This run uses the ASAP7 PDK with modified .lib files. The gates' delay, capacitance and power values were changed, so the results differ from those of the original ASAP7. The other PDK files (.lef, .gds, wire RC) are unchanged.

**config.mk**
```make
export PLATFORM = asap7
export DESIGN_NAME = splt_me
export DESIGN_NICKNAME = d
export VERILOG_FILES = /design/src/rtl/splt_me_pkg.sv /design/src/rtl/splt_me_fifo.sv /design/src/rtl/splt_me.sv
export SDC_FILE = /design/constraint.sdc
export NUM_CORES = 1
export LEC_CHECK = 0
export BUFFER_PORTS_ARGS = -buffer_cell BUFx2_ASAP7_75t_R
export CAP_MARGIN = 20
export CORE_AREA = 1 1 17.7 17.9
export CORNER = TC
export DETAILED_ROUTE_END_ITERATION = 10
export DIE_AREA = 0 0 18.7 18.9
export PLACE_DENSITY = 0.63
export SLEW_MARGIN = 10
export SYNTH_ARGS = -nofsm -noshare
export SYNTH_HDL_FRONTEND = slang
export SYNTH_SLANG_ARGS = --single-unit
export TC_NLDM_LIB_FILES = /design/modified/asap7sc7p5t_AO_RVT_TT_nldm_211120.lib /design/modified/asap7sc7p5t_INVBUF_RVT_TT_nldm_220122.lib /design/modified/asap7sc7p5t_OA_RVT_TT_nldm_211120.lib /design/modified/asap7sc7p5t_SIMPLE_RVT_TT_nldm_211120.lib /design/modified/asap7sc7p5t_SEQ_RVT_TT_nldm_220123.lib
```
**constraint.sdc**
```tcl
# times in ps, capacitances in fF
create_clock -name clk -period 300 [get_ports clk]
set_clock_uncertainty 15 [all_clocks]
set_input_delay 60 -clock clk [delete_from_list [all_inputs] [get_ports clk]]
set_output_delay 60 -clock clk [all_outputs]
set_load 2 [all_outputs]
```
**src/rtl/splt_me_pkg.sv**
```systemverilog
// splt_me_pkg
//   Shared definitions for the ICB address splitter:
//   - clog2 helper used for FIFO pointer and count widths
//   - default per-port base address / compare mask tables for a
//     4-port, 32-bit address configuration (port k at bits [(k+1)*32-1:k*32])
package splt_me_pkg;

    localparam int unsigned DEF_SPLT_NUM = 4;
    localparam int unsigned DEF_AW       = 32;

    localparam logic [DEF_SPLT_NUM*DEF_AW-1:0] DEF_BASE_ADDR = {
        32'h4000_0000,
        32'h3000_0000,
        32'h2000_0000,
        32'h1000_0000
    };

    localparam logic [DEF_SPLT_NUM*DEF_AW-1:0] DEF_ADDR_MASK = {
        32'hF000_0000,
        32'hF000_0000,
        32'hF000_0000,
        32'hF000_0000
    };

    // Ceiling log2; clog2(1) = 0, clog2(2) = 1, clog2(3) = 2.
    function automatic int unsigned clog2(input int unsigned v);
        int unsigned r;
        r = 0;
        for (int unsigned i = 0; i < 32; i++) begin
            if ((64'd1 << i) < 64'(v)) begin
                r = i + 1;
            end
        end
        return r;
    endfunction

endpackage

```
**src/rtl/splt_me_fifo.sv**
```systemverilog
// fifo_simple
//   Small synchronous FIFO holding outstanding target ids.
//   Ports:
//     clk_i       clock
//     rst_ni      synchronous active-low reset (empties the FIFO)
//     push_vld_i  push request
//     push_rdy_o  push accepted (not full; see CUT_READY)
//     push_dat_i  push data
//     pop_vld_o   head entry valid (FIFO not empty)
//     pop_rdy_i   pop request
//     pop_dat_o   head entry data
//   CUT_READY=1 makes push_rdy_o depend only on registered state, so a
//   simultaneous pop never frees a slot for a push in the same cycle.
module fifo_simple
    import splt_me_pkg::*;
#(
    parameter int unsigned DW        = 8,
    parameter int unsigned DP        = 2,
    parameter bit          CUT_READY = 1'b1
) (
    input  logic          clk_i,
    input  logic          rst_ni,
    input  logic          push_vld_i,
    output logic          push_rdy_o,
    input  logic [DW-1:0] push_dat_i,
    output logic          pop_vld_o,
    input  logic          pop_rdy_i,
    output logic [DW-1:0] pop_dat_o
);

    localparam int unsigned PW = (DP > 1) ? clog2(DP) : 1;
    localparam int unsigned CW = clog2(DP + 1);

    logic [PW-1:0] wptr_q, wptr_d;
    logic [PW-1:0] rptr_q, rptr_d;
    logic [CW-1:0] cnt_q,  cnt_d;
    logic [DW-1:0] mem_q [DP];

    logic full, empty;
    logic push_en, pop_en;

    function automatic logic [PW-1:0] ptr_inc(input logic [PW-1:0] p);
        return (p == PW'(DP - 1)) ? '0 : p + 1'b1;
    endfunction

    always_comb begin
        full       = (cnt_q == CW'(DP));
        empty      = (cnt_q == '0);
        push_rdy_o = CUT_READY ? ~full : (~full | pop_rdy_i);
        push_en    = push_vld_i & push_rdy_o;
        pop_en     = pop_rdy_i & ~empty;
        pop_vld_o  = ~empty;
        pop_dat_o  = mem_q[rptr_q];
    end

    always_comb begin
        wptr_d = push_en ? ptr_inc(wptr_q) : wptr_q;
        rptr_d = pop_en  ? ptr_inc(rptr_q) : rptr_q;
        cnt_d  = cnt_q;
        if (push_en && !pop_en) begin
            cnt_d = cnt_q + 1'b1;
        end else if (pop_en && !push_en) begin
            cnt_d = cnt_q - 1'b1;
        end
    end

    always_ff @(posedge clk_i) begin
        if (!rst_ni) begin
            wptr_q <= '0;
            rptr_q <= '0;
            cnt_q  <= '0;
        end else begin
            wptr_q <= wptr_d;
            rptr_q <= rptr_d;
            cnt_q  <= cnt_d;
        end
    end

    // Storage needs no reset: entries are only observed while counted.
    always_ff @(posedge clk_i) begin
        if (push_en) begin
            mem_q[wptr_q] <= push_dat_i;
        end
    end

endmodule

```
**src/rtl/splt_me.sv**
```systemverilog
// splt_me
//   ICB 1-to-N address splitter. One upstream command/response bus is
//   decoded by address onto SPLT_NUM downstream buses; unmapped addresses
//   go to an internal error target that answers with err=1.
//   Responses return strictly in command order, tracked by a FIFO of
//   one-hot target ids (bit SPLT_NUM = error target).
//   Ports:
//     clk, rst                 clock, synchronous active-low reset
//     i_icb_cmd_*              upstream command (vld/rdy/read/addr/wdata/wmask/usr)
//     i_icb_rsp_*              upstream response (vld/rdy/err/rdata/usr)
//     o_bus_icb_cmd_*          downstream commands, packed per port
//     o_bus_icb_rsp_*          downstream responses, packed per port
module splt_me
    import splt_me_pkg::*;
#(
    parameter int unsigned              AW        = 32,
    parameter int unsigned              DW        = 32,
    parameter int unsigned              USR_W     = 1,
    parameter int unsigned              SPLT_NUM  = 4,
    parameter int unsigned              FIFO_DP   = 2,
    parameter logic [SPLT_NUM*AW-1:0]   BASE_ADDR = DEF_BASE_ADDR,
    parameter logic [SPLT_NUM*AW-1:0]   ADDR_MASK = DEF_ADDR_MASK
) (
    input  logic                        clk,
    input  logic                        rst,

    input  logic                        i_icb_cmd_vld,
    output logic                        i_icb_cmd_rdy,
    input  logic                        i_icb_cmd_read,
    input  logic [AW-1:0]               i_icb_cmd_addr,
    input  logic [DW-1:0]               i_icb_cmd_wdata,
    input  logic [DW/8-1:0]             i_icb_cmd_wmask,
    input  logic [USR_W-1:0]            i_icb_cmd_usr,

    output logic                        i_icb_rsp_vld,
    input  logic                        i_icb_rsp_rdy,
    output logic                        i_icb_rsp_err,
    output logic [DW-1:0]               i_icb_rsp_rdata,
    output logic [USR_W-1:0]            i_icb_rsp_usr,

    output logic [SPLT_NUM-1:0]         o_bus_icb_cmd_vld,
    input  logic [SPLT_NUM-1:0]         o_bus_icb_cmd_rdy,
    output logic [SPLT_NUM-1:0]         o_bus_icb_cmd_read,
    output logic [SPLT_NUM*AW-1:0]      o_bus_icb_cmd_addr,
    output logic [SPLT_NUM*DW-1:0]      o_bus_icb_cmd_wdata,
    output logic [SPLT_NUM*DW/8-1:0]    o_bus_icb_cmd_wmask,
    output logic [SPLT_NUM*USR_W-1:0]   o_bus_icb_cmd_usr,

    input  logic [SPLT_NUM-1:0]         o_bus_icb_rsp_vld,
    output logic [SPLT_NUM-1:0]         o_bus_icb_rsp_rdy,
    input  logic [SPLT_NUM-1:0]         o_bus_icb_rsp_err,
    input  logic [SPLT_NUM*DW-1:0]      o_bus_icb_rsp_rdata,
    input  logic [SPLT_NUM*USR_W-1:0]   o_bus_icb_rsp_usr
);

    localparam int unsigned TW = SPLT_NUM + 1;

    logic [TW-1:0] tgt_oh;
    logic          tgt_rdy;
    logic          fifo_unfull;
    logic          fifo_push;
    logic          fifo_unempty;
    logic [TW-1:0] fifo_head;
    logic [TW-1:0] head_oh;
    logic          fifo_pop;

    // Address decode. Scanning from the highest port down and overwriting
    // leaves the lowest-index hit; no hit leaves the error target selected.
    always_comb begin
        tgt_oh           = '0;
        tgt_oh[SPLT_NUM] = 1'b1;
        for (int unsigned k = SPLT_NUM; k > 0; k--) begin
            if ((i_icb_cmd_addr & ADDR_MASK[(k-1)*AW +: AW]) ==
                (BASE_ADDR[(k-1)*AW +: AW] & ADDR_MASK[(k-1)*AW +: AW])) begin
                tgt_oh        = '0;
                tgt_oh[k-1]   = 1'b1;
            end
        end
    end

    // Command path: payload broadcast, valid steered to the decoded port.
    always_comb begin
        tgt_rdy = tgt_oh[SPLT_NUM] | (|(tgt_oh[SPLT_NUM-1:0] & o_bus_icb_cmd_rdy));
        i_icb_cmd_rdy       = fifo_unfull & tgt_rdy;
        fifo_push           = i_icb_cmd_vld & i_icb_cmd_rdy;
        o_bus_icb_cmd_vld   = tgt_oh[SPLT_NUM-1:0] & {SPLT_NUM{i_icb_cmd_vld & fifo_unfull}};
        o_bus_icb_cmd_read  = {SPLT_NUM{i_icb_cmd_read}};
        o_bus_icb_cmd_addr  = {SPLT_NUM{i_icb_cmd_addr}};
        o_bus_icb_cmd_wdata = {SPLT_NUM{i_icb_cmd_wdata}};
        o_bus_icb_cmd_wmask = {SPLT_NUM{i_icb_cmd_wmask}};
        o_bus_icb_cmd_usr   = {SPLT_NUM{i_icb_cmd_usr}};
    end

    // The FIFO head is registered, so a command pushed this cycle cannot
    // be answered until the next cycle.
    fifo_simple #(
        .DW        (TW),
        .DP        (FIFO_DP),
        .CUT_READY (1'b1)
    ) u_fifo (
        .clk_i      (clk),
        .rst_ni     (rst),
        .push_vld_i (fifo_push),
        .push_rdy_o (fifo_unfull),
        .push_dat_i (tgt_oh),
        .pop_vld_o  (fifo_unempty),
        .pop_rdy_i  (fifo_pop),
        .pop_dat_o  (fifo_head)
    );

    // Response path: only the head port is visible upstream; every other
    // port sees rdy=0 and simply holds its response.
    always_comb begin
        head_oh           = fifo_head & {TW{fifo_unempty}};
        o_bus_icb_rsp_rdy = head_oh[SPLT_NUM-1:0] & {SPLT_NUM{i_icb_rsp_rdy}};
        i_icb_rsp_vld     = head_oh[SPLT_NUM];
        i_icb_rsp_err     = head_oh[SPLT_NUM];
        i_icb_rsp_rdata   = '0;
        i_icb_rsp_usr     = '0;
        for (int unsigned k = 0; k < SPLT_NUM; k++) begin
            if (head_oh[k]) begin
                i_icb_rsp_vld   = o_bus_icb_rsp_vld[k];
                i_icb_rsp_err   = o_bus_icb_rsp_err[k];
                i_icb_rsp_rdata = o_bus_icb_rsp_rdata[k*DW +: DW];
                i_icb_rsp_usr   = o_bus_icb_rsp_usr[k*USR_W +: USR_W];
            end
        end
        fifo_pop = i_icb_rsp_vld & i_icb_rsp_rdy;
    end

endmodule

```
**asap7_excerpts/config.mk**
```make
# From asap7/config.mk (excerpt)
# The design's config.mk overrides what is set with ?=.
export DONT_USE_CELLS          = *x1p*_ASAP7* *xp*_ASAP7*
export DONT_USE_CELLS          += SDF* ICG*
export IO_PLACER_H             ?= M4
export IO_PLACER_V             ?= M5
export MIN_ROUTING_LAYER       ?= M2
export MIN_CLK_ROUTING_LAYER   ?= M4
export MAX_ROUTING_LAYER       ?= M7
```
**asap7_excerpts/tech.lef**
```lef
# From asap7/lef/asap7_tech_1x_201209.lef (excerpt)
LAYER M2
  TYPE ROUTING ;
  DIRECTION HORIZONTAL ;
  WIDTH 0.018 ;
  PITCH 0.045 0.036 ;
END M2
LAYER M3
  TYPE ROUTING ;
  DIRECTION VERTICAL ;
  PITCH 0.036 ;
  WIDTH 0.018 ;
END M3
LAYER M4
  TYPE ROUTING ;
  DIRECTION HORIZONTAL ;
  PITCH 0.048 ;
  WIDTH 0.024 ;
END M4
LAYER M5
  TYPE ROUTING ;
  DIRECTION VERTICAL ;
  PITCH 0.048 ;
  WIDTH 0.024 ;
END M5
LAYER M6
  TYPE ROUTING ;
  DIRECTION HORIZONTAL ;
  PITCH 0.064 ;
  WIDTH 0.032 ;
END M6
LAYER M7
  TYPE ROUTING ;
  DIRECTION VERTICAL ;
  PITCH 0.064 ;
  WIDTH 0.032 ;
  TYPE ROUTING ;
  DIRECTION VERTICAL ;
END M7
# From asap7/lef/asap7sc7p5t_28_R_1x_220121a.lef (excerpt)
SITE asap7sc7p5t
  CLASS CORE ;
  SIZE 0.054 BY 0.270 ;
END asap7sc7p5t
```
**asap7_excerpts/setRC.tcl**
```tcl
# From asap7/setRC.tcl (excerpt)
# Resistance in kohm and capacitance in fF, per um of wire. Final timing uses extracted values instead.
set_layer_rc -layer M2 -resistance 4.62311E-02 -capacitance 1.84542E-01
set_layer_rc -layer M3 -resistance 3.63251E-02 -capacitance 1.53955E-01
set_layer_rc -layer M4 -resistance 2.03083E-02 -capacitance 1.89434E-01
set_layer_rc -layer M5 -resistance 1.93005E-02 -capacitance 1.71593E-01
set_layer_rc -layer M6 -resistance 1.18619E-02 -capacitance 1.76146E-01
set_layer_rc -layer M7 -resistance 1.25311E-02 -capacitance 1.47030E-01
set_wire_rc -signal -resistance 3.23151E-02 -capacitance 1.73323E-01
set_wire_rc -clock -resistance 5.13971E-02 -capacitance 1.44549E-01
```
**asap7_excerpts/modified/cells.lib**
```liberty
/* modified .lib (not the original values) */
/* An excerpt, not the whole library; the values are the modified ones that the flow read. Cells:
   for some kinds of gate, the type with the most instances after synthesis (run 1). Some cells of
   the worst setup path after synthesis (run 1) are included. Delay tables are given for some arcs
   of that path, cut to the rows and columns near its slews and loads. Where several tables fit an
   arc's edges, the slowest sets its delay; tables that set no delay on this path are left out.
   Further tables are examples, with their first few index points only. All files have the units and
   conditions of the first. Everything else is left out. */
/* /design/modified/asap7sc7p5t_AO_RVT_TT_nldm_211120.lib (modified) */
library (asap7sc7p5t_AO_RVT_TT_nldm_211120) {
  delay_model : table_lookup;
  capacitive_load_unit (1,ff);
  leakage_power_unit : "1pW";
  time_unit : "1ps";
  voltage_unit : "1V";
  nom_voltage : 0.7;
  lu_table_template (delay_template_7x7_x1) {
    variable_1 : input_net_transition;
    variable_2 : total_output_net_capacitance;
  }
  cell (AO21x1_ASAP7_75t_R) {
    area : 0.08748;
    leakage_power () {
      value : 76.4398;
    }
    pin (Y) {
      direction : output;
      function : "(A1 * A2) + (B)";
      timing () {
        related_pin : "B";
        timing_sense : positive_unate;
        timing_type : combinational;
        when : "(!A1 * A2)";
        cell_fall (delay_template_7x7_x1) {
          index_1 ("5, 10, 20");
          index_2 ("0.72, 1.44, 2.88");
          values ( \
            "11.2374, 12.885, 15.7291", \
            "11.9115, 13.5593, 16.4016", \
            "13.2934, 14.9302, 17.7772" \
          );
        }
      }
    }
    pin (A1) {
      direction : input;
      capacitance : 0.500422;
    }
    pin (A2) {
      direction : input;
      capacitance : 0.513018;
    }
    pin (B) {
      direction : input;
      capacitance : 0.513663;
    }
  }
}
/* /design/modified/asap7sc7p5t_INVBUF_RVT_TT_nldm_220122.lib (modified) */
library (asap7sc7p5t_INVBUF_RVT_TT_nldm_211120) {
  lu_table_template (delay_template_7x7_x1) {
    variable_1 : input_net_transition;
    variable_2 : total_output_net_capacitance;
  }
  power_lut_template (power_template_7x7_x1) {
    variable_1 : input_transition_time;
    variable_2 : total_output_net_capacitance;
  }
  cell (BUFx2_ASAP7_75t_R) {
    area : 0.0729;
    leakage_power () {
      value : 77.7628;
    }
    pin (Y) {
      direction : output;
      function : "A";
      timing () {
        related_pin : "A";
        timing_sense : positive_unate;
        timing_type : combinational;
        cell_fall (delay_template_7x7_x1) {
          index_1 ("10, 20, 40");
          index_2 ("2.88, 5.76");
          values ( \
            "17.1863, 21.0812", \
            "19.8461, 23.6915", \
            "24.732, 28.6422" \
          );
        }
      }
      internal_power () {
        related_pin : "A";
        rise_power (power_template_7x7_x1) {
          index_1 ("5, 10, 20");
          index_2 ("1.44, 2.88");
          values ( \
            "0.172055, 0.180283", \
            "0.168447, 0.175991", \
            "0.160935, 0.165752" \
          );
        }
      }
    }
    pin (A) {
      direction : input;
      capacitance : 0.539622;
    }
  }
  cell (INVx1_ASAP7_75t_R) {
    area : 0.04374;
    leakage_power () {
      value : 48.0893;
    }
    pin (Y) {
      direction : output;
      function : "!A";
      timing () {
        related_pin : "A";
        timing_sense : negative_unate;
        timing_type : combinational;
        cell_rise (delay_template_7x7_x1) {
          index_1 ("5, 10, 20");
          index_2 ("0.72, 1.44");
          values ( \
            "4.00615, 5.70792", \
            "5.04563, 6.73722", \
            "6.72406, 8.85579" \
          );
        }
      }
    }
    pin (A) {
      direction : input;
      capacitance : 0.545537;
    }
  }
}
/* /design/modified/asap7sc7p5t_OA_RVT_TT_nldm_211120.lib (modified) */
library (asap7sc7p5t_OA_RVT_TT_nldm_211120) {
  lu_table_template (delay_template_7x7_x1) {
    variable_1 : input_net_transition;
    variable_2 : total_output_net_capacitance;
  }
  power_lut_template (power_template_7x7_x1) {
    variable_1 : input_transition_time;
    variable_2 : total_output_net_capacitance;
  }
  cell (OA211x2_ASAP7_75t_R) {
    area : 0.11664;
    leakage_power () {
      value : 120.419;
    }
    pin (Y) {
      direction : output;
      function : "(A1 * B * C) + (A2 * B * C)";
      timing () {
        related_pin : "B";
        timing_sense : positive_unate;
        timing_type : combinational;
        when : "(A1 * A2 * C)";
        cell_fall (delay_template_7x7_x1) {
          index_1 ("5, 10");
          index_2 ("1.44, 2.88");
          values ( \
            "19.6504, 21.8955", \
            "20.6278, 22.8917" \
          );
        }
      }
      internal_power () {
        related_pin : "C";
        when : "(!A1 * A2 * B)";
        rise_power (power_template_7x7_x1) {
          index_1 ("5, 10, 20");
          index_2 ("1.44, 2.88");
          values ( \
            "0.164206, 0.1696", \
            "0.162486, 0.168001", \
            "0.161261, 0.166353" \
          );
        }
      }
    }
    pin (A1) {
      direction : input;
      capacitance : 0.463687;
    }
    pin (A2) {
      direction : input;
      capacitance : 0.491063;
    }
    pin (B) {
      direction : input;
      capacitance : 0.374121;
    }
    pin (C) {
      direction : input;
      capacitance : 0.384231;
    }
  }
}
/* /design/modified/asap7sc7p5t_SIMPLE_RVT_TT_nldm_211120.lib (modified) */
library (asap7sc7p5t_SIMPLE_RVT_TT_nldm_211120) {
  lu_table_template (delay_template_7x7_x1) {
    variable_1 : input_net_transition;
    variable_2 : total_output_net_capacitance;
  }
  cell (AND2x2_ASAP7_75t_R) {
    area : 0.08748;
    leakage_power () {
      value : 97.3609;
    }
    pin (Y) {
      direction : output;
      function : "(A * B)";
      timing () {
        related_pin : "A";
        timing_sense : positive_unate;
        timing_type : combinational;
        cell_fall (delay_template_7x7_x1) {
          index_1 ("20, 40, 80");
          index_2 ("1.44, 2.88");
          values ( \
            "19.3189, 21.6839", \
            "24.3658, 26.7989", \
            "31.9273, 34.5399" \
          );
        }
      }
    }
    pin (A) {
      direction : input;
      capacitance : 0.512326;
    }
    pin (B) {
      direction : input;
      capacitance : 0.557901;
    }
  }
  cell (NAND2x1_ASAP7_75t_R) {
    area : 0.08748;
    leakage_power () {
      value : 68.4266;
    }
    pin (Y) {
      direction : output;
      function : "(!A) + (!B)";
      timing () {
        related_pin : "A";
        timing_sense : negative_unate;
        timing_type : combinational;
        cell_rise (delay_template_7x7_x1) {
          index_1 ("5, 10, 20");
          index_2 ("0.72, 1.44, 2.88");
          values ( \
            "6.53757, 8.40502, 12.0474", \
            "7.61827, 9.54702, 13.1772", \
            "9.92294, 11.8153, 15.4905" \
          );
        }
      }
    }
    pin (A) {
      direction : input;
      capacitance : 1.0595;
    }
    pin (B) {
      direction : input;
      capacitance : 1.05965;
    }
  }
  cell (NOR2x1_ASAP7_75t_R) {
    area : 0.08748;
    leakage_power () {
      value : 45.1345;
    }
    pin (Y) {
      direction : output;
      function : "(!A * !B)";
      timing () {
        related_pin : "A";
        timing_sense : negative_unate;
        timing_type : combinational;
        cell_fall (delay_template_7x7_x1) {
          index_1 ("40, 80, 160");
          index_2 ("1.44, 2.88, 5.76, 11.52");
          values ( \
            "14.9531, 19.0842, 25.6935, 38.6111", \
            "19.9978, 25.7029, 34.5664, 48.4756", \
            "27.097, 34.8598, 46.9923, 65.3876" \
          );
        }
      }
    }
    pin (A) {
      direction : input;
      capacitance : 1.04141;
    }
    pin (B) {
      direction : input;
      capacitance : 1.05787;
    }
  }
  cell (OR2x2_ASAP7_75t_R) {
    area : 0.08748;
    leakage_power () {
      value : 96.119;
    }
    pin (Y) {
      direction : output;
      function : "(A) + (B)";
      timing () {
        related_pin : "A";
        timing_sense : positive_unate;
        timing_type : combinational;
        cell_rise (delay_template_7x7_x1) {
          index_1 ("5, 10, 20");
          index_2 ("1.44, 2.88, 5.76");
          values ( \
            "13.8307, 16.3526, 20.864", \
            "15.1494, 17.6833, 22.1967", \
            "17.6666, 20.1677, 24.6794" \
          );
        }
      }
    }
    pin (A) {
      direction : input;
      capacitance : 0.552322;
    }
    pin (B) {
      direction : input;
      capacitance : 0.567633;
    }
  }
  cell (XNOR2x2_ASAP7_75t_R) {
    area : 0.16038;
    leakage_power () {
      value : 243.633;
    }
    pin (Y) {
      direction : output;
      function : "(A * B) + (!A * !B)";
      timing () {
        related_pin : "A";
        timing_sense : positive_unate;
        timing_type : combinational;
        when : "B";
        cell_rise (delay_template_7x7_x1) {
          index_1 ("5, 10");
          index_2 ("1.44, 2.88, 5.76");
          values ( \
            "13.8533, 16.1913, 20.2063", \
            "14.5838, 16.9214, 20.9372" \
          );
        }
      }
    }
    pin (A) {
      direction : input;
      capacitance : 1.05047;
    }
    pin (B) {
      direction : input;
      capacitance : 1.01558;
    }
  }
}
/* /design/modified/asap7sc7p5t_SEQ_RVT_TT_nldm_220123.lib (modified) */
library (asap7sc7p5t_SEQ_RVT_TT_nldm_220123) {
  lu_table_template (delay_template_7x7) {
    variable_1 : input_net_transition;
    variable_2 : total_output_net_capacitance;
  }
  power_lut_template (passive_power_template_7x1) {
    variable_1 : input_transition_time;
  }
  cell (DFFHQNx1_ASAP7_75t_R) {
    area : 0.2916;
    leakage_power () {
      value : 202.169;
    }
    pin (QN) {
      direction : output;
      function : "IQN";
      timing () {
        related_pin : "CLK";
        timing_sense : non_unate;
        timing_type : rising_edge;
        cell_fall (delay_template_7x7) {
          index_1 ("5, 10");
          index_2 ("2.88, 5.76, 11.52");
          values ( \
            "30.6513, 37.113, 47.8415", \
            "31.5552, 38.0171, 48.7429" \
          );
        }
      }
    }
    pin (CLK) {
      direction : input;
      capacitance : 0.436757;
      internal_power () {
        when : "(!D * !QN)";
        fall_power (passive_power_template_7x1) {
          index_1 ("5, 10");
          values ( \
            "0.642697, 0.638854" \
          );
        }
      }
    }
    pin (D) {
      direction : input;
      capacitance : 0.514116;
    }
    ff (IQN,IQNN) {
      clocked_on : "CLK";
      next_state : "!D";
    }
  }
}
```
(results with the modified .lib)
* Word level (Yosys, flattened, before mapping)
Memory sizes are Yosys's and may differ from the RTL's. A register that Yosys moved wholly into a read port is not among the register bits.
Cells that the tools add are included.
** Storage, ports and cells
- Bits in registers :: 4
- Memory bits (writable) :: 10
- Bits of input ports :: 218
- Output and inout port bits :: 324
- Word-level logic and storage cells :: 61
- Memories kept :: 1
** Memories
- u_fifo.mem_q :: words 2, bits a word 5, read ports 1, clocked after Yosys merged registers in 1, wr ports 1, RTL line splt_me_fifo.sv:37 : logic [DW-1:0] mem_q [DP];
** Operators by class
- $add $sub $neg :: 4
- Equality and inequality tests :: 5
- Multiplexer cells :: 28
- Bitwise logic cells :: 13
- Reductions and logical operators :: 7
** Operator list (number)
- $mux 32 :: 4
- $mux 5 :: 4
- $mux 1 :: 18
- $and 4x4->4 :: 3
- $eq 4x2->1 const B :: 2
- $and 1x1->1 :: 6
- $and 5x5->5 :: 1
- $eq 4x1->1 const B :: 1
- $eq 4x3->1 const B :: 1
- $mux 2 :: 2
- $reduce_or 4->1 :: 1
- $add 1x1->1 const B :: 2
- $add 2x1->2 const B :: 1
- $eq 2x2->1 const B :: 1
- $logic_and 1x1->1 :: 2
- $logic_not 1->1 :: 2
- $logic_not 2->1 :: 1
- $not 1->1 :: 2
- $reduce_bool 2->1 :: 1
- $sub 2x1->2 const B :: 1
- $or 1x1->1 :: 1

* Logic depth before layout (Yosys ltp)
Gate-level depths: netlist (run 1).
- Depth in word-level cells :: 15
- Mapped depth :: 9
- Mapped depth without buffers :: 8

* Hierarchy
From an unflattened synthesis (run 1), not the netlist that was laid out.
** Unflattened totals
- Cells, all modules :: 597
- Area total of the unflattened synthesis :: 53.975 um^2
** Modules (own cells, without submodules)
- splt_me :: instances 1, cells each 516, area an instance 43.813 um^2, seq. area each 0.000 um^2
- fifo_simple :: instances 1, cells each 81, area an instance 10.162 um^2, seq. area each 4.374 um^2

* Least setup slack after synthesis (run 1)
OpenSTA, ideal clock, no wires.
- Path type :: register to output
- Start point :: register with a tool-made name
- End point :: output port i_icb_rsp_rdata[1]
- Arrival time :: 163.4 ps
- Required time :: 225.0 ps
- Path slack :: 61.6 ps
- Cell stages (with the launch flop) :: 8
- Path buffers :: 1
- Cell sequence :: DFFHQNx1 -> AND2x2 -> AOI221x1 -> NOR2x1 -> BUFx2 -> AO221x1 -> OA211x2 -> AO21x1
** RTL lines
- to (decl) :: RTL line splt_me.sv:38 : output logic [DW-1:0] i_icb_rsp_rdata,

* The excerpt's cells in the synthesized netlist (run 1)
** Instances and area
- BUFx2 :: number 302, total area 22.016 um^2
- AO21x1 :: number 43, total area 3.762 um^2
- OA211x2 :: number 36, total area 4.199 um^2
- AND2x2 :: number 21, total area 1.837 um^2
- DFFHQNx1 :: number 15, total area 4.374 um^2
- INVx1 :: number 12, total area 0.525 um^2
- NAND2x1 :: number 9, total area 0.787 um^2
- NOR2x1 :: number 9, total area 0.787 um^2
- OR2x2 :: number 3, total area 0.262 um^2
- XNOR2x2 :: number 2, total area 0.321 um^2
- other types (16) :: number 75, total area 9.681 um^2
- total :: number 527, total area 48.551 um^2

* Cell delays on the worst setup path before layout (run 1)
OpenSTA, ideal clock, no wires.
** Start of the path
- Path type :: register to output
- Clock arrival at the launching flip-flop :: 0.0 ps
** Arcs
- DFFHQNx1 :: arc CLK -> QN, edge in and out rise -> fall, input transition 0.0 ps, fanout 7, load capacitance 4.21 fF, arc delay 32.7 ps
- AND2x2 :: arc A -> Y, edge in and out fall -> fall, input transition 22.5 ps, fanout 2, load capacitance 1.22 fF, arc delay 19.6 ps
- AOI221x1 :: arc C -> Y, edge in and out fall -> rise, input transition 7.2 ps, fanout 10, load capacitance 5.26 fF, arc delay 21.4 ps
- NOR2x1 :: arc A -> Y, edge in and out rise -> fall, input transition 41.0 ps, fanout 6, load capacitance 3.02 fF, arc delay 19.6 ps
- BUFx2 :: arc A -> Y, edge in and out fall -> fall, input transition 21.5 ps, fanout 10, load capacitance 4.66 fF, arc delay 22.6 ps
- AO221x1 :: arc B1 -> Y, edge in and out fall -> fall, input transition 15.0 ps, fanout 1, load capacitance 0.37 fF, arc delay 15.0 ps
- OA211x2 :: arc B -> Y, edge in and out fall -> fall, input transition 5.5 ps, fanout 1, load capacitance 0.51 fF, arc delay 18.3 ps
- AO21x1 :: arc B -> Y, edge in and out fall -> fall, input transition 6.9 ps, fanout 1, load capacitance 2.00 fF, arc delay 14.3 ps
** At the end point
- Arrival time :: 163.4 ps
- Required time :: 225.0 ps
- Path slack :: 61.6 ps

(results with the modified .lib)
==> flow_metrics.tcl, run 1 <==
set metrics [dict create \
    grt_max_degree 37 \
    tightest_slew_ps 87.20 \
    yosys_register_bits 15 \
    cp.required_ps 225 \
    leakage_nw 28.66 \
    vias_per_cell 7.025 \
    power_switching_mw 0.3067 \
    floorplan.rows 62 \
    syn_avg_cell_area_um2 0.09213 \
    areaGrowthSynthToFinish_pct -4.083 \
    cts.htree.levels 1 \
    syn_inst 527 \
    drtPass1Iterations 4 \
    total_power_mw 0.7492 \
    fp.dieArea_um2 353.4 \
    cts_setup_buffers 0 \
    layout_min_cycle_time_ps 286.6 \
    die_w_um 18.70 \
    fin_nets 664 \
    clk_latency_ps 36 \
    power_per_cell_area_nw_per_um2 16090 \
    synth_area_um2 48.55 \
    diodes 0 \
    p_seq_share_pct 16.5 \
    grt_pass1_wl_mm 2.207 \
    critical_path.max_fanout 23 \
    cap_violations 0 \
    place_congestion 0.5511 \
    drt_wl_total_mm 1.592 \
    hold_viol_final 0 \
    relSlewSlack_pct 72.75 \
    route.detailed.drc 0 \
    switching_share_pct 40.94 \
    post-place-ws_ps 36.39 \
    p_int_mw 0.4424 \
    drt-wirelength-per-cell_um 2.798 \
    path_class "reg -> out" \
    root_buffer "BUFx4" \
    holdWs_ps 10.70 \
    setup_viol 0 \
    setup_tns_ps 0 \
    vias 3997 \
    final_common_cell "BUFx2" \
    dpl_cell_area_um2 46.09 \
    combPwrFrac_pct 78.3 \
    start_util_pct 17.44 \
    cts_tree "built" \
    synth-warning-count 1 \
    outcome "complete, no violations" \
    placedCellCount 565 \
    critPathArrivalTime_ps 212 \
    syn-num-nets 745 \
    clk_pin_slew_worst_paths_ps 14 \
    first_iter_violations 151 \
    dieHeight_um 18.90 \
    drv_slew 0 \
    drive_gt1_share_pct 66.07 \
    place.port_buffers 211 \
    period_share_pct 95.53 \
    antenna_left 0 \
    boundaryPins 542 \
    cts.path.max_buffers 2 \
    finalWorstSetupSlack_ps 13.42 \
    stdcell_count 569 \
    grt_pass1_vias 3781 \
    cts.sinks 15 \
    numCtsBuffers 3 \
    max_freq_mhz 3489 \
    finalInstanceArea_um2 46.57 \
    cp-end-kind "output port" \
    cp-start-kind "register" \
    ys_types 26 \
    utilization_pct 16.73 \
    rsz0062_at_grt "false" \
    ir_drop_uv 5924 \
    final_cell_mix "BUFx2, AO21x1, AO221x1" \
    place_hpwl_mm 1.313 \
    worstHoldPathType "reg -> reg" \
    grt_use_total_pct 4.990 \
    grt.overflow.total 0 \
    yosysSeqAreaShare_pct 9.009 \
    p_clk_share_pct 5.2 \
    core_um2 278.4 \
]
## critical path, cell delays in order (launching register included)
cell      delay, ps
DFFHQNx2         38
AND2x2           19
AO221x1          34
BUFx6f           23
OA211x2          24
AO21x1           12
BUFx2            16
## cell usage after synthesis
cell        n  area share, %
AO221x1    38             11
OA22x2      1           0.30
BUFx3       2           0.36
INVx2       1           0.12
INVx1      12            1.1
OA211x2    36            8.6
OA21x2      5            1.1
AOI221x1    3            1.3
XNOR2x2     2           0.66
DFFHQNx1   15            9.0
AO21x1     43            7.7
NAND2x1     9            1.6
BUFx2     302             45
AND3x1     10            1.8
OR3x1       3           0.54
AND2x2     21            3.8
NOR2x1      9            1.6
AND4x1      1           0.21
AO32x1      1           0.24
AND5x1      2           0.48
OR5x1       1           0.24
OR2x2       3           0.54
OAI21x1     4           0.96
XNOR2x1     1           0.36
AOI21x1     1           0.24
AOI211x1    1           0.36
## state kept, by name, indices dropped and copies added, names as in the netlist, named ones only
| signal | count |
|---|---|
| u_fifo.mem_q | 10 |
| u_fifo.wptr_q | 1 |
| u_fifo.cnt_q | 2 |
| u_fifo.rptr_q | 1 |
## cell families (layout without fill, tap and decap cells)
group / count (synthesis) / count (layout) / share of synthesized area [%]
flip-flops: 15 / 15 / 9.009
AO/OA/AOI/OAI: 133 / 133 / 32.22
buffers and inverters: 317 / 235 / 46.91
AND/OR/NAND/NOR: 59 / 59 / 10.84
XOR/XNOR: 3 / 3 / 1.021
## layer usage
layer / up-vias / routed length (µm) / track usage, %
M4: 261 / 296 / 3.341
M6: 0 / 97 / 3.389
M3: 340 / 561 / 8.051
M1: 1376 / - / -
M5: 203 / 156 / 2.171
M7: - / 0 / 0
M2: 1817 / 480 / 9.437
## power by group through the flow
stage,combinational [mW],clock [mW],sequential (mW)
6_report,0.587,0.0389,0.124
5_1_grt,0.621,0.0415,0.126
4_1_cts,0.596,0.0395,0.123
3_5_place_dp,0.595,0,0.125
3_3_place_gp,0.592,0,0.124
2_1_floorplan,0.517,0,0.113
## cell type report
cell class | instances | area (µm²)
multi-input cells | 195 | 21.40
well taps | 124 | 3.616
repair buffers | 218 | 16.17
fillers | 1182 | 231.9
flip-flops and latches | 15 | 4.403
clock buffers | 4 | 0.3791
inverters | 13 | 0.5978
## repair_timing
action                                  CTS  global route
endpoints found under the hold margin     0             0
gates cloned                              0             0
endpoints found under the setup margin   16            32
pin swaps                                 0             0
hold buffers                              0             0
gates resized for setup                   2             5
## final timing paths
path,startpoint,endpoint,slack [ps],depth (start not counted)
setup reg to reg,register,u_fifo.cnt_q[0],85,9
hold / removal,u_fifo.mem_q[0][0],u_fifo.mem_q[0][0],11,1
hold reg to reg,u_fifo.mem_q[0][0],u_fifo.mem_q[0][0],11,1
setup / recovery,register,i_icb_rsp_rdata[0],13,6
(Power assumes the default switching activity.)
==> run 2, diff against run 1 <==
--- a/config.mk
+++ b/config.mk
@@ -5,13 +5,15 @@
 export SDC_FILE = /design/constraint.sdc
 export NUM_CORES = 1
 export LEC_CHECK = 0
+export ABC_AREA = 1
 export BUFFER_PORTS_ARGS = -buffer_cell BUFx2_ASAP7_75t_R
 export CAP_MARGIN = 20
-export CORE_AREA = 1 1 17.7 17.9
+export CORE_AREA = 1 1 17.5 17.7
 export CORNER = TC
 export DETAILED_ROUTE_END_ITERATION = 10
-export DIE_AREA = 0 0 18.7 18.9
-export PLACE_DENSITY = 0.63
+export DIE_AREA = 0 0 18.5 18.7
+export GPL_TIMING_DRIVEN = 0
+export PLACE_DENSITY = 0.66
 export SLEW_MARGIN = 10
 export SYNTH_ARGS = -nofsm -noshare
 export SYNTH_HDL_FRONTEND = slang
(results with the modified .lib)
==> run 2 against run 1 <==
Effect of this change:
- combinational power decreased by 5.8%
- critical path depth increased by 2
- clock-buffer cell count unchanged
- wire length increased by 54%
- utilization increased by 18 points
- sequential share of layout area decreased by 4.8 points
- clock power decreased by 2%
- hold slack improved by 4.1 ps
- setup slack got worse by 2.5 ps
- non-clock buffer count increased by 561
- power decreased by 5.2%
- largest power group unchanged
==> flow_metrics.tcl, run 2 <==
set metrics [dict create \
    async_flop_share_pct 0 \
    ys_top_cells_by_area "BUFx2, OA22x2, DFFHQNx1" \
    finalWorstSetupSlack_ps 10.87 \
    switching_share_pct 43.18 \
    yosysSeqAreaShare_pct 7.764 \
    route.detailed.drc 0 \
    grt_pass1_vias 6384 \
    p_seq_share_pct 16.8 \
    cp-end-kind "output port" \
    crit_chain "NAND2x2 > INVx2 > AOI21x1 > BUFx3 > AND3x1 > OA21x2 > OA22x2 > BUFx2" \
    drt-wirelength-per-cell_um 2.009 \
    final_cell_mix "BUFx2, AO21x1, AND3x1, OA21x2" \
    drtPass1Iterations 2 \
    first_iter_violations 47 \
    p_int_mw 0.4036 \
    die_w_um 18.50 \
    cp-start-kind "register" \
    top_regs "u_fifo.mem_q (10), u_fifo.cnt_q (2)" \
    largest_reg_flops 10 \
    cts.htree.levels 1 \
    fin_nets 1321 \
    cts.sinks 15 \
    worstHoldPathType "reg -> reg" \
    ir_drop_uv 2972 \
    drv_slew 0 \
    cp.required_ps 225 \
    diodes 0 \
    grt_pass1_wl_mm 3.437 \
    drt_wl_total_mm 2.459 \
    drive_gt1_share_pct 81.40 \
    floorplan.rows 61 \
    antenna_left 0 \
    grt_max_degree 11 \
    setup_tns_ps 0 \
    hold_depth 1 \
    cts_tree "built" \
    yosysMostFrequentCell "BUFx2" \
    synth-warning-count 1 \
    setup_viol 0 \
    n_fill_cell 1429 \
    top_register "u_fifo.mem_q" \
    power_per_cell_area_nw_per_um2 7481 \
    synth_common_cells "BUFx2, AO21x1, AND3x1, OA21x2" \
    post-synth-top-area-fraction_pct 38.56 \
    layout_min_cycle_time_ps 289.1 \
    critPathArrivalTime_ps 214 \
    grt.overflow.total 0 \
    r2r_slack_ps 114 \
    numCtsBuffers 3 \
    vias_per_cell 5.543 \
    synth_ff_type "DFFHQNx1" \
    path_class "reg -> out" \
    utilization_pct 35.01 \
    post-place-ws_ps 40.96 \
    p_clk_share_pct 5.4 \
    stdcell_count 1224 \
    dieHeight_um 18.70 \
    combPwrFrac_pct 77.8 \
    cap_violations 0 \
    tightest_slew_ps 53.09 \
    ys_types 27 \
    yosysTopAreaCell "BUFx2" \
    r2r_start "u_fifo.cnt_q[0]" \
    hold_viol_final 0 \
    root_buffer "BUFx4" \
    relSlewSlack_pct 83.41 \
    outcome "complete, no violations" \
    cts_setup_buffers 0 \
    areaGrowthSynthToFinish_pct 68.58 \
    holdWs_ps 14.75 \
    max_freq_mhz 3459 \
    worstRegToRegCells 11 \
    regArea_um2 4.389 \
    power_switching_mw 0.3068 \
    r2r_end "u_fifo.cnt_q[1]" \
    placedCellCount 1220 \
    multiInputGateArea_um2 27.89 \
    start_util_pct 20.77 \
    period_share_pct 96.38 \
    syn-num-nets 841 \
    final_common_cell "BUFx2" \
    critical_path.max_fanout 10 \
    yosys_register_bits 15 \
    place_hpwl_mm 2.250 \
    rsz0062_at_grt "false" \
    clk_latency_ps 36 \
    synth_area_um2 56.34 \
    vias 6785 \
    grt_use_total_pct 7.759 \
    fp.dieArea_um2 346.0 \
    syn_avg_cell_area_um2 0.09043 \
    endpoint "i_icb_rsp_rdata[26]" \
    place_congestion 0.5550 \
    syn_inst 623 \
    place.port_buffers 475 \
    crit_start "u_fifo.cnt_q[0]" \
    cp_slowest_cell "DFFHQNx2" \
    clk_pin_slew_worst_paths_ps 13 \
    boundaryPins 542 \
    core_um2 271.3 \
    leakage_nw 61.44 \
    cts.path.max_buffers 2 \
    crit_path_max_incr_delay_ps 39 \
]
run 2: cell count changes after synthesis, sizes merged, moves of 7 or more:
cell   delta
OA211    -36
AND2     +12
OAI21     +7
OA21     +30
OA22     +32
AO221    -37
AOI21    +12
INV      +21
NOR2     +18
NAND2    +18
AND3     +26
run 2: repair_timing:
item | CTS | global route
hold buffers | 0 | 0
endpoints found under the setup margin | 0 | 24
hold endpoints to repair | 0 | 0
resized for setup | 0 | 5
run 2: final cells by class:
class	instances	area share, %
Timing Repair Buffer	475	36.46
Multi-Input combinational cell	270	29.37
Buffer	304	23.73
Sequential cell	15	4.621
Tap cell	122	3.746
Inverter	34	1.673
Clock buffer	4	0.3991
run 2: worst min-delay path by stage:
stage | from | endpoint
after floorplan | u_fifo.rptr_q | register
after global placement | u_fifo.rptr_q | u_fifo.rptr_q
after detailed placement | u_fifo.rptr_q | register
after CTS | u_fifo.rptr_q | register
after global routing | u_fifo.rptr_q | register
final | u_fifo.rptr_q | register
run 2: stage by stage:
| stage | instance area [µm²] | power, mW |
|---|---|---|
| after floorplan | 56.34 | 0.4947 |
| after global placement | 94.52 | 0.6760 |
| after detailed placement | 94.52 | 0.6779 |
| after CTS | 94.90 | 0.7157 |
| after global routing | 94.97 | 0.7418 |
| final | 94.97 | 0.7105 |
run 2: logic make-up (layout without fill, tap and decap cells):
family / Yosys count / in the layout / synth area share, %
compound gates: 143 / 143 / 28.47
simple gates: 126 / 126 / 20.73
xor+xnor: 1 / 1 / 0.3106
flops: 15 / 15 / 7.764
buf+inv: 338 / 817 / 42.73
run 2: worst max-delay path: cells and delay by family, from the launching register on:
| kind | cells | cell delay (ps) |
|---|---|---|
| buffers and inverters | 3 | 49 |
| AOI/OAI and AO/OA | 3 | 46 |
| DFF | 1 | 39 |
| and+or+nand+nor | 2 | 38 |
run 2: per-layer routing:
layer / GRT usage, % / wire length [µm] / vias to the layer above
M6: 0 / 0 / 0
M4: 4.319 / 381 / 353
M3: 13.21 / 914 / 678
M1: - / - / 2707
M7: 0 / 0 / -
M2: 16.33 / 833 / 3047
M5: 4.762 / 329 / 0
run 2: power groups by stage:
stage,Clock (mW),Combinational [mW],Sequential (mW)
6_report,0.0383,0.553,0.119
2_1_floorplan,0,0.375,0.120
5_1_grt,0.0416,0.580,0.120
4_1_cts,0.0389,0.558,0.119
3_5_place_dp,0,0.557,0.121
3_3_place_gp,0,0.555,0.121
